## src/rtl/ysyx_23060240_ifu.sv

```systemverilog
// Instruction fetch unit: owns the PC, keeps one instruction-memory read in flight,
// buffers the returned word for decode, and handles redirects and fetch faults.
module ysyx_23060240_ifu #(
  parameter logic [31:0] RESET_PC = 32'h8000_0000,
  parameter int          XLEN     = 32
) (
  input  logic            clk,
  input  logic            rst_n,
  output logic            imem_req_valid,
  input  logic            imem_req_ready,
  output logic [XLEN-1:0] imem_req_addr,
  input  logic            imem_rsp_valid,
  input  logic [XLEN-1:0] imem_rsp_data,
  input  logic            imem_rsp_err,
  output logic            inst_valid,
  input  logic            inst_ready,
  output logic [XLEN-1:0] inst,
  output logic [XLEN-1:0] inst_pc,
  input  logic            redirect_valid,
  input  logic [XLEN-1:0] redirect_pc,
  output logic            fetch_fault,
  output logic [XLEN-1:0] inst_cnt
);

  localparam logic [2:0] S_BOOT  = 3'd0;
  localparam logic [2:0] S_REQ   = 3'd1;
  localparam logic [2:0] S_WAIT  = 3'd2;
  localparam logic [2:0] S_HOLD  = 3'd3;
  localparam logic [2:0] S_FAULT = 3'd4;

  logic [2:0]      state;
  logic [XLEN-1:0] pc;
  logic            drop;
  logic            redir_mis;

  assign redir_mis      = redirect_valid && (redirect_pc[1:0] != 2'b00);
  assign imem_req_valid = (state == S_REQ);
  assign imem_req_addr  = pc;
  assign inst_valid     = (state == S_HOLD);
  assign fetch_fault    = (state == S_FAULT);

  always_ff @(posedge clk or negedge rst_n) begin
    if (!rst_n) begin
      state    <= S_BOOT;
      pc       <= RESET_PC;
      drop     <= 1'b0;
      inst     <= '0;
      inst_pc  <= '0;
      inst_cnt <= '0;
    end else if (state != S_FAULT && redir_mis) begin
      state <= S_FAULT;
    end else begin
      case (state)
        S_BOOT: begin
          if (redirect_valid) pc <= redirect_pc;
          state <= S_REQ;
        end
        S_REQ: begin
          if (redirect_valid) begin
            pc <= redirect_pc;
            // the old-PC request is already in flight; its response must be thrown away
            if (imem_req_ready) begin
              drop  <= 1'b1;
              state <= S_WAIT;
            end
          end else if (imem_req_ready) begin
            state <= S_WAIT;
          end
        end
        S_WAIT: begin
          if (redirect_valid) begin
            pc <= redirect_pc;
            if (imem_rsp_valid) begin
              drop  <= 1'b0;
              state <= S_REQ;
            end else begin
              drop <= 1'b1;
            end
          end else if (imem_rsp_valid) begin
            if (drop) begin
              drop  <= 1'b0;
              state <= S_REQ;
            end else if (imem_rsp_err) begin
              state <= S_FAULT;
            end else begin
              inst    <= imem_rsp_data;
              inst_pc <= pc;
              state   <= S_HOLD;
            end
          end
        end
        S_HOLD: begin
          // a redirect kills the buffered word even if decode is taking it
          if (redirect_valid) begin
            pc    <= redirect_pc;
            state <= S_REQ;
          end else if (inst_ready) begin
            pc       <= pc + 32'd4;
            inst_cnt <= inst_cnt + 32'd1;
            state    <= S_REQ;
          end
        end
        S_FAULT: state <= S_FAULT;
        default: state <= S_FAULT;
      endcase
    end
  end

endmodule

```

## config.mk

```make
export PLATFORM = ihp-sg13g2
export DESIGN_NAME = ysyx_23060240_ifu
export DESIGN_NICKNAME = d
export VERILOG_FILES = /design/src/rtl/ysyx_23060240_ifu.sv
export SDC_FILE = /design/constraint.sdc
export NUM_CORES = 1
export LEC_CHECK = 0
export ABC_AREA = 1
export ABC_CLOCK_PERIOD_IN_PS = 3300
export BUFFER_PORTS_ARGS = -buffer_cell sg13g2_buf_2
export CAP_MARGIN = 5
export CORE_UTILIZATION = 40
export CTS_CLUSTER_DIAMETER = 150
export CTS_CLUSTER_SIZE = 7
export DETAILED_ROUTE_END_ITERATION = 8
export GPL_TIMING_DRIVEN = 0
export PLACE_DENSITY_LB_ADDON = 0.25
export RECOVER_POWER = 50
export SLEW_MARGIN = 20
export SYNTH_ARGS = -nofsm -noshare
export SYNTH_HDL_FRONTEND = slang
export SYNTH_SLANG_ARGS = --single-unit
export TNS_END_PERCENT = 5
```

## constraint.sdc

```tcl
create_clock -name clk -period 3.3 [get_ports clk]
set_clock_uncertainty 0.05 [all_clocks]
set_input_delay 0.33 -clock clk [delete_from_list [all_inputs] [get_ports clk]]
set_output_delay 0.33 -clock clk [all_outputs]
set_load 0.03 [all_outputs]
```

Word level (Yosys, flattened, before mapping) --
Cells that the tools add are included.
Storage, ports and cells: flip-flop bits (word level) 132, output and inout bits 131
Cells by class: reductions and logical operators 12, bitwise logic cells 4, equal/unequal tests 13, add/sub/neg operators 2, muxes and demuxes 20
Operator list (count):
- 32-bit 2-to-1 mux | 3
- 32-bit case mux with 2 select lines | 1
- 32-bit by 1-bit adder with 32-bit output (second input constant) | 1
- 32-bit by 3-bit adder with 32-bit output (second input constant) | 1
- 3-bit 2-to-1 mux | 9
- 3-bit case mux with 4 select lines | 1
- 3-bit != test (second input constant) | 3
- 4-bit AND reduction | 2
- 3-bit by 2-bit equality test with 1-bit output (second input constant) | 2
- 2-bit by 1-bit != test with 1-bit output (second input constant) | 3
- 3-bit by 1-bit != test with 1-bit output (second input constant) | 2
- 6-bit AND reduction | 1
- 2-bit nonzero test | 3
- 1-bit 2-to-1 mux | 5
- 5-bit AND reduction | 1
- 4-bit by 1-bit != test with 1-bit output (second input constant) | 1
- 1-bit inverter | 4
- 3-bit by 1-bit equality test with 1-bit output (second input constant) | 1
- 3-bit equality test (second input constant) | 1
- 3-bit zero test | 1
- 3-bit AND reduction | 1
- 3-bit OR reduction | 1
- 1-bit logical AND | 2
- 1-bit case mux with 2 select lines | 1

Longest topological paths before layout --
Gate-level depths: netlist of the first run.
word-level depth 6, depth in mapped cells 19, gate-level depth less buffers 19

Worst setup path after synthesis of the first run --
No wires, ideal clock.
kind reg2reg, start point register state[0], end point register inst_cnt[27], library setup time 126 ps, required time 3124 ps, clock period less this slack 2583 ps, arrival 2406 ps, buffers on the path 0, cell stages (with the launch flop) 20, path slack 717 ps, cell sequence dfrbpq_1 > nand2_1 > nor2_1 > nand3_1 > nand2b_1 > nor2b_1 > inv_1 > nor3_2 > nand3_1 > nor2b_1 > nand2_1 > nor2b_1 > nand2_1 > nor2b_1 > nand2_1 > nor2b_1 > nand2_1 > nor2b_1 > nand3_1 > xnor2_1
RTL lines:
- start: declaration | RTL line 31 | logic [2:0] state;
- start signal: assignment | RTL line 44 | state <= S_BOOT;
- start signal: assignment | RTL line 51 | state <= S_FAULT;
- start signal: assignment | RTL line 56 | state <= S_REQ;
- 3-bit by 2-bit equality test with 1-bit output
- via inst_valid | RTL line 15 | output logic inst_valid,
- 4-bit AND reduction (no line)
- end signal: assignment | RTL line 99 | inst_cnt <= inst_cnt + 32'd1;
- end: declaration | RTL line 22 | output logic [XLEN-1:0] inst_cnt
The timed path passes the listed nets, and every way through them passes these cells. A chain may end at the register's enable or synchronous reset.

Final worst setup path of the first run --
start point register pc[3] (netlist: imem_req_addr[3]), end point register pc[28] (netlist: imem_req_addr[28])
Between the ends: word-level cells in the longest chain between the ends 4
RTL lines:
- start: declaration | RTL line 32 | logic [XLEN-1:0] pc;
- start signal: assignment | RTL line 55 | if (redirect_valid) pc <= redirect_pc;
- start signal: assignment | RTL line 60 | pc <= redirect_pc;
- start signal: assignment | RTL line 72 | pc <= redirect_pc;
- 32-bit by 3-bit adder with 32-bit output | RTL line 98 | pc <= pc + 32'd4;
- 32-bit 2-to-1 mux | RTL line 97 | end else if (inst_ready) begin
- 32-bit 2-to-1 mux | RTL line 94 | if (redirect_valid) begin
- 32-bit case mux with 2 select lines | RTL line 53 | case (state)
No other way between the ends. The select of a mux whose other input is x is not followed.

==> results of run 1 <==
cell families after synthesis:
| family | count (synthesis) |
|---|---|
| AND/OR/NAND/NOR | 161 |
| XOR/XNOR | 38 |
| buffers and inverters | 78 |
| multiplexers | 37 |
| AO/OA/AOI/OAI | 124 |
| flip-flops | 132 |
stage by stage:
step | hold WS, ns | utilization [%] | setup WS (ns) | total power [mW] | instances
global placement | 0.221 | 48.4 | 0.399 | 2.68 | 770
detailed placement | 0.233 | 49.7 | 0.326 | 2.70 | 817
CTS | 0.0838 | 55.6 | 0.311 | 4.73 | 870
global route | 0.0831 | 54.9 | 0.0787 | 4.84 | 872
finish | 0.105 | 54.9 | 0.429 | 4.70 | 872
floorplan | 0.229 | - | 0.717 | 2.51 | 570
state kept, by name, indices dropped and copies added (netlist names):
| signal | count |
|---|---|
| imem_req_addr | 32 |
| inst | 32 |
| state | 3 |
| drop | 1 |
| inst_pc | 32 |
| inst_cnt | 32 |
report_power, final:
part           internal, mW  switching [mW]  total [mW]
Combinational         0.112           0.235       0.347
Sequential             2.26          0.0566        2.32
Clock                  1.44           0.592        2.03
Total                  3.81           0.885        4.70
cell usage after synthesis:
master	instances	area (sq um)
o21ai_1	82	744
xnor2_1	29	421
nand2_1	78	566
nor3_2	6	98.0
dfrbpq_1	132	6470
a21o_1	11	140
and2_1	5	45.4
mux2_1	37	671
nor2b_1	12	109
a21oi_1	22	200
nand4_1	9	98.0
nand2b_2	1	14.5
a22oi_1	9	97.6
inv_1	54	294
nor3_1	7	63.5
xor2_1	9	131
nand2b_1	5	45.4
buf_4	1	14.5
nand3_1	11	99.8
nand2_2	3	32.7
nand3b_1	2	25.4
nor2_1	18	131
nor4_1	4	43.5
inv_2	2	14.5
buf_1	21	152
final cells by class:
cell class	count	area, sq um	area share [%]
buffer	22	167	1.17
clock buffer	49	1500	10.6
clock inverter	4	21.8	0.153
inverter	56	308	2.17
multi-input combinational	360	3780	26.5
sequential	132	6470	45.4
timing repair buffer	249	1990	14.0
critical path: cells and delay by family (launching register included):
family                 cells  cell delay (ns)
buffers and inverters      2             0.32
flip-flops                 1             0.20
AND/OR/NAND/NOR           15             2.21
per-layer routing:
layer	global-route usage [%]	up-vias
Metal5	0	-
Metal4	0.337	0
Metal3	15.1	141
Metal2	21.3	2452
Metal1	-	2616
worst max-delay path by stage:
stage	start	to
after detailed placement	imem_req_addr[3]	imem_req_addr[28]
after global routing	state[0]	inst_cnt[27]
final	imem_req_addr[3]	imem_req_addr[28]
after CTS	imem_req_addr[3]	imem_req_addr[28]
after global placement	imem_req_addr[3]	imem_req_addr[28]
after floorplan	state[0]	inst_cnt[27]
repair_timing:
| action | 4_1_cts | 5_1_grt |
|---|---|---|
| setup endpoints to repair | 0 | 2 |
| resized for setup | 0 | 0 |
| setup buffers | 0 | 2 |
==> out/metrics.cfg, run 1 <==
[floorplan]
ios=202
n_tap_cell=0
start_util_pct=41.4
die_height_um=199
die-area_sq_um=39500
fp.dieW_um=199
rows=42
core_area_sq_um=25900

[worst_setup_path]
reg2reg_from=imem_req_addr[3]
critPathLaunchType=flop
arrival_ns=3.07
critPathMaxStageDelay_ns=0.28
r2r_setup_slack_ns=0.43
path_cells=nand2_2 -> nor3_2 -> nand4_1 -> nor3_2 -> nand4_1 -> nor3_2 -> nand4_1 -> buf_2 -> nor3_2 -> nand4_1 -> nor3_2 -> buf_1 -> nand3_1 -> nand2_1 -> nand3_1 -> nand2b_2 -> nand2_2
cpMostUsedCell=nor3_2
crit_path_top_delay_cell=nand4_1
reg2reg_depth=17
endpoint_kind=flop
critPathRequiredTime_ns=3.50
crit_fanout=8
critPathKind=flop to flop
reg2reg_to=imem_req_addr[28]

[layout]
drive_gt1_share_pct=18.6
final_cell_mix=buf_1 (170), dfrbpq_1 (132), buf_2 (100)
final_common_cell=buf_1
fin_area_sq_um=14200
nets=941
area_growth_syn_to_layout_pct=32.8
antenna_cells=0
nFillCells=1461

[sta]
drv_slew=0
worst_pin_slew_ns=0.320
post-route-period-util_pct=87.0
timing.slew.headroom_pct=87.2
rsz0062_at_grt=no
layout_min_cycle_time_ns=2.87
drv_fanout=1
finalHoldViolCount=0
setup_violations=0
fin_setup_tns_ns=0
fmax_mhz=348

[logic_synthesis]
ys_seq_area_share_pct=60.3
synth-xor-area-share_pct=5.15
syn_inst=570
yosysUniqueCellTypes=25
yosys.area_share.simple_pct=12.8
syn_nets=641
avgSynthCellArea_sq_um=18.8
synth_comb_area_leader=simple AND/OR/NAND/NOR gates
yosys_warnings=1
synth_compound_area_share_pct=11.0
ys_seq_elements=132
synthMuxAreaShare_pct=6.26
synth_area_sq_um=10700

[run]
cap_viol_max_count=0

[grt]
grt_first_pass_wirelength_mm=40.0
overflow=0
grt_pass1_vias=5468
grt_max_degree=17
antenna_found_initial=0
grt.total_usage_pct=9.02

[drt]
vias=5209
ant_nets=0
drtIter0Drc=265
route.metal4.wl_um=974
highest_layer=Metal4
dr_wl_metal3_mm=12.7
drt_pass1_iterations=5
totalWireLength_mm=26.8
viasPerCell=5.97
routedWlPerCell_um=30.8
routedLengthmetal2_mm=13.1
drc_errors=0

[placed_design]
io_buffers=200
placed_cell_area_sq_um=12900
post-dp-hpwl_mm=21.1
gp_congestion=0.596

[pwr]
power_density_nw_per_um2=330
power_leakage_nw=821
peakVddDrop_uv=6740

[cts]
path_clk_slew_ns=0.03
cts_hold_buf=0
cts_tree=done
cts_sinks=132
clk_latency_ns=0.37
ctsRootBufferMaster=buf_8
numCtsBuffers=49
htreeDepth=5
clockBufferDepth=3

[status]
status=complete, but fails checks
failed_checks=max-fanout violations

[min_path]
hold_depth=2
hp-class=input port to flop
holdCritStartpoint=imem_rsp_data[23]
hold_path_end=inst[23]

Power figures use the tool's default switching activity.
==> inputs of run 2 (changes only) <==
--- a/config.mk
+++ b/config.mk
@@ -5,7 +5,6 @@
 export SDC_FILE = /design/constraint.sdc
 export NUM_CORES = 1
 export LEC_CHECK = 0
-export ABC_AREA = 1
 export ABC_CLOCK_PERIOD_IN_PS = 3300
 export BUFFER_PORTS_ARGS = -buffer_cell sg13g2_buf_2
 export CAP_MARGIN = 5
==> run 2 against run 1 <==
The flow still finishes with violations (max-fanout violations). Global-route usage about the same. Core utilization shrank 0.71 points. Worst setup slack improved by 0.83 ns. Combinational power decreased by 29%. First-iteration DRC count up 9.4%. Sequential power down 2%. Critical path depth decreased by 6. Sequential share of layout area shrank 1.1 points. Final area increased by 2.5%. Count of clock-buffer cells in the layout stayed put.
==> out/metrics.cfg, run 2 <==
[pwr]
power_density_nw_per_um2=311
peakVddDrop_uv=4710
seq_power_share_pct=50.1
power.internal_mw=3.75
clkPwrFrac_pct=44.5
p_sw_mw=0.782
pwr-share-comb_pct=5.5
power_leakage_nw=873
switching_share_pct=17.2

[logic_synthesis]
ys_seq_area_share_pct=58.6
ys_seq_elements=132
synth_most_common_cell=dfrbpq_1
yosysUniqueCellTypes=34
synth_area_leader_cell=dfrbpq_1
yosys.area_share.simple_pct=15.5
syn_inst=564
synth_comb_area_leader=simple AND/OR/NAND/NOR gates
syn_nets=635
yosys_warnings=1
synth-xor-area-share_pct=4.21
avgSynthCellArea_sq_um=19.6
synthMuxAreaShare_pct=8.21
synthFlopType=dfrbpq_1
synth_compound_area_share_pct=9.26
synth_top_area_share_pct=58.6
yosys-top-cells-count=dfrbpq_1 (132), o21ai_1 (57), mux2_1 (50)
synthTopCellsByArea=dfrbpq_1 (59%), mux2_1 (8.2%), o21ai_1 (4.7%)
synth_area_sq_um=11000

[cts]
clockBufferDepth=3
cts_hold_buf=0
numCtsBuffers=49
cts_sinks=132
htreeDepth=5
path_clk_slew_ns=0.02
clk_latency_ns=0.36
cts_tree=done
cts_setup_buffers=0
post_cts_resized=0
ctsRootBufferMaster=buf_8

[worst_setup_path]
crit_fanout=8
arrival_ns=2.21
critPathKind=flop to flop
critPathLaunchType=flop
critPathRequiredTime_ns=3.47
endpoint_kind=flop

[sta]
rsz0062_at_grt=no
finalHoldViolCount=0
setup_ws_ns=1.26
drv_fanout=1
setup_violations=0
worst_pin_slew_ns=0.333
layout_min_cycle_time_ns=2.04
fmax_mhz=490
post-route-period-util_pct=61.8
drv_slew=0
fin_setup_tns_ns=0
timing.slew.headroom_pct=86.7

[drt]
drtIter0Drc=290
drt_pass1_iterations=4
dr_wl_metal3_mm=13.0
drc_errors=0
ant_nets=0
routedWlPerCell_um=31.8
vias=5235
totalWireLength_mm=27.6
routedLengthmetal2_mm=13.8
route.metal4.wl_um=792
viasPerCell=6.04

[grt]
grt_max_degree=17
grt_first_pass_wirelength_mm=41.2
overflow=0
grt.total_usage_pct=9.05
grt_pass1_vias=5666
antenna_found_initial=0

[status]
failed_checks=max-fanout violations
status=complete, but fails checks

[floorplan]
die_height_um=201
die-area_sq_um=40500
n_tap_cell=0
start_util_pct=41.0
fp.dieW_um=201
ios=202
rows=43
core_area_sq_um=26900

[layout]
final_common_cell=buf_1
antenna_cells=0
nets=936
area_growth_syn_to_layout_pct=32.1
drive_gt1_share_pct=21.2
final_cell_mix=buf_1 (159), dfrbpq_1 (132), buf_2 (121)

[placed_design]
post-dp-hpwl_mm=22.1
gp_congestion=0.545
io_buffers=200
pre_cts_ws_ns=1.14

[min_path]
hp-class=input port to flop

[run]
cap_viol_max_count=0

==> run 2: layout make-up <==
class,instances,area (sq um)
multi-input combinational,375,4100
inverter,23,125
sequential,132,6470
buffer,34,348
clock inverter,4,21.8
fill,1476,12300
clock buffer,49,1500
timing repair buffer,250,2020
==> run 2: kinds of logic (layout without fill, tap and decap cells) <==
| logic type | count (synthesis) | after routing |
|---|---|---|
| XOR/XNOR | 32 | 32 |
| flip-flops | 132 | 132 |
| buffers and inverters | 57 | 360 |
| multiplexers | 50 | 50 |
| AND/OR/NAND/NOR | 188 | 188 |
| AO/OA/AOI/OAI | 105 | 105 |
==> run 2: power groups by stage <==
stage	Clock, mW	Sequential, mW	Combinational [mW]
3_5_place_dp	0	2.29	0.255
6_report	2.02	2.27	0.247
3_3_place_gp	0	2.29	0.241
4_1_cts	2.04	2.27	0.256
5_1_grt	2.13	2.28	0.268
2_1_floorplan	0	2.33	0.0683
==> run 2: layer usage <==
metal	vias up	global-route usage, %	share of wire, %
Metal1	2674	-	-
Metal2	2456	21.7	50
Metal3	105	15.0	47
Metal4	0	0.0996	2.9
Metal5	-	0	0
==> run 2: path summary, 6_finish.rpt <==
| kind | startpoint | endpoint | slack (ns) | cells past startpoint |
|---|---|---|---|---|
| setup reg to reg | state[1] | inst_pc[17] | 1.26 | 11 |
| min in group asynchronous | rst_n | inst_cnt[19] | 0.39 | 3 |
| hold / removal | redirect_pc[31] | imem_req_addr[31] | 0.09 | 2 |
| setup / recovery | state[1] | inst_pc[17] | 1.26 | 11 |
| max in group asynchronous | rst_n | inst_cnt[7] | 1.91 | 6 |
| hold reg to reg | inst_pc[29] | inst_pc[29] | 0.23 | 2 |
==> run 2: critical path, stage by stage (launching register included) <==
cell      delay [ns]
dfrbpq_1        0.17
buf_4           0.09
buf_1           0.17
nand2b_1        0.14
nor4_1          0.23
nand2_1         0.09
buf_1           0.18
buf_2           0.14
buf_1           0.22
buf_2           0.15
buf_1           0.15
o21ai_1         0.12
==> run 2: per-stage QoR <==
stage               hold slack, ns  instances  power, mW  utilization [%]  instance area, sq um
CTS                         0.0654        867       4.56             54.8                 14700
floorplan                    0.221        564       2.40                -                 11000
finish                      0.0884        867       4.54             54.2                 14600
global route                0.0643        867       4.67             54.2                 14600
global placement             0.220        764       2.53             47.8                 12900
detailed placement           0.228        814       2.54             49.1                 13200
==> inputs of run 3 (changes only) <==
--- a/config.mk
+++ b/config.mk
@@ -5,7 +5,7 @@
 export SDC_FILE = /design/constraint.sdc
 export NUM_CORES = 1
 export LEC_CHECK = 0
-export ABC_CLOCK_PERIOD_IN_PS = 3300
+export ABC_CLOCK_PERIOD_IN_PS = 2000
 export BUFFER_PORTS_ARGS = -buffer_cell sg13g2_buf_2
 export CAP_MARGIN = 5
 export CORE_UTILIZATION = 40
==> constraint.sdc (replaced) <==
create_clock -name clk -period 2 [get_ports clk]
set_clock_uncertainty 0.05 [all_clocks]
set_input_delay 0.2 -clock clk [delete_from_list [all_inputs] [get_ports clk]]
set_output_delay 0.2 -clock clk [all_outputs]
set_load 0.03 [all_outputs]
==> run 3 against run 2 <==
Register-to-register slack lost 1.1 ns. Cell count grew 4.6%. Final area rose by 4.6%. Critical path depth unchanged. The run still ends with max-fanout violations unresolved. Core utilization is 2.5 points higher. Sequential share of layout area fell by 2.0 points. Highest routed layer is now Metal5. Worst hold slack got worse by 0.063 ns.
==> out/metrics.cfg, run 3 (same netlist as run 2, synthesis figures left out) <==
[cts]
htreeDepth=5
cts_tree=done
cts_setup_buffers=0
clk_latency_ns=0.36
ctsRootBufferMaster=buf_8
numCtsBuffers=49
path_clk_slew_ns=0.03
clockBufferDepth=3
cts_sinks=132

[sta]
setup_violations=0
timing.slew.headroom_pct=86.7
post-route-period-util_pct=90.6
drv_slew=0
fmax_mhz=552
drv_fanout=1
setup_ws_ns=0.188
worst_pin_slew_ns=0.333
layout_min_cycle_time_ns=1.81
finalHoldViolCount=0

[grt]
grt_max_degree=17
overflow=0
grt_pass1_vias=5868
antenna_found_initial=0
grt.total_usage_pct=9.63
grt_first_pass_wirelength_mm=43.7

[worst_setup_path]
critPathMaxStageDelay_ns=0.18
r2r_setup_slack_ns=0.19
path_cells=buf_4 -> buf_1 -> nand2b_1 -> nor4_2 -> nand2_1 -> buf_2 -> buf_2 -> buf_2 -> buf_2 -> buf_1 -> o21ai_1
critPathLaunchType=flop
reg2reg_depth=11
critPathRequiredTime_ns=2.17
endpoint_kind=flop
cp_top_family=buffers and inverters
critPathBufInv=7
crit_path_top_delay_cell=nor4_2
arrival_ns=1.98
cpMostUsedCell=buf_2
reg2reg_from=state[0]
critPathKind=flop to flop
crit_fanout=8
reg2reg_to=inst_pc[17]

[pwr]
power_leakage_nw=850
power.total_mw=7.55
power_density_nw_per_um2=494
peakVddDrop_uv=7780

[drt]
vias=5480
viasPerCell=6.04
drtIter0Drc=274
routedWlPerCell_um=32.4
drt_pass1_iterations=4
ant_nets=0
drc_errors=0
totalWireLength_mm=29.4

[status]
status=complete, but fails checks
failed_checks=max-fanout violations

[floorplan]
die-area_sq_um=40500
core_area_sq_um=26900
start_util_pct=41.0
fp.dieW_um=201
die_height_um=201
rows=43
n_tap_cell=0
ios=202

[run]
cap_viol_max_count=0

[layout]
final_common_cell=buf_1
regArea_sq_um=6470
area_growth_syn_to_layout_pct=38.2
multiInputGateArea_sq_um=4120
final_cell_mix=buf_1 (158), dfrbpq_1 (132), buf_2 (122)
nets=976
final_util_pct=56.7
nFillCells=1414
antenna_cells=0
drive_gt1_share_pct=20.6

[placed_design]
io_buffers=200
post-dp-hpwl_mm=22.1
pre_cts_ws_ns=-0.0315
gp_congestion=0.545

[min_path]
hp-class=input port to flop
holdCritStartpoint=redirect_pc[15]
hold_depth=3
hold_path_end=imem_req_addr[15]

## run 3: changes by cell type in the layout (fill, tap and decap cells not counted)
cell	previous run	this run
nor3_2	2	3
nor4_2	2	3
buf_1	159	158
nor3_1	19	18
buf_2	121	122
nor4_1	7	6
dlygate4sd3_1	0	40
## run 3: layout make-up
cell class / count / share of cell area, %
plain buffers: 34 / 2.29
clock buffers: 49 / 9.85
clock inverters: 4 / 0.143
inverters: 23 / 0.820
multi-input cells: 375 / 27.0
flip-flops and latches: 132 / 42.4
repair buffers: 290 / 17.5
## run 3: per-stage QoR
step           std cells   TNS [ns]  hold slack (ns)  instance area (sq um)
2_1_floorplan        564          0            0.221                  11000
3_3_place_gp         764     -11.87            0.220                  12900
3_5_place_dp         814     -0.117            0.228                  13200
4_1_cts              906          0          0.00353                  15400
5_1_grt              907  -0.000731           0.0185                  15300
6_report             907          0           0.0249                  15300
## run 3: routing by layer
| layer | wire [um] | share of wire [%] | vias to the layer above | global-route usage [%] |
|---|---|---|---|---|
| Metal2 | 15300 | 52 | 2615 | 23.7 |
| Metal1 | - | - | 2757 | - |
| Metal3 | 13400 | 46 | 106 | 15.5 |
| Metal4 | 678 | 2.3 | 2 | 0.155 |
| Metal5 | 7 | 0.024 | - | 0 |
## run 3: how the worst max path moves through the flow
stage | cells after the start | slack (ns) | start | end
after floorplan | 9 | 0.52 | imem_req_addr[2] | imem_req_addr[27]
after global placement | 1 | -0.15 | rst_n | inst[2]
after detailed placement | 11 | -0.03 | state[1] | inst_pc[17]
after CTS | 11 | 0.05 | state[1] | inst_pc[17]
after global routing | 11 | -0.0007 | state[0] | inst_pc[17]
final | 11 | 0.19 | state[0] | inst_pc[17]
## run 3: worst reg2reg max path, stage delays in order (launching register included)
cell and delay, ns:
dfrbpq_1 0.17, buf_4 0.07, buf_1 0.14, nand2b_1 0.16, nor4_2 0.18, nand2_1 0.09
buf_2 0.14, buf_2 0.12, buf_2 0.16, buf_2 0.12, buf_1 0.15, o21ai_1 0.12
## run 3: timing repair
action / 4_1_cts / 5_1_grt
hold endpoints to repair: 39 / 1
hold buffers: 39 / 1
pin swaps: 0 / 0
endpoints found under the setup margin: 8 / 13
resized for setup: 1 / 4
## run 3: where the power goes
group          internal [mW]  switching, mW
Combinational          0.184          0.277
Clock                   2.37          0.966
Sequential              3.68         0.0697
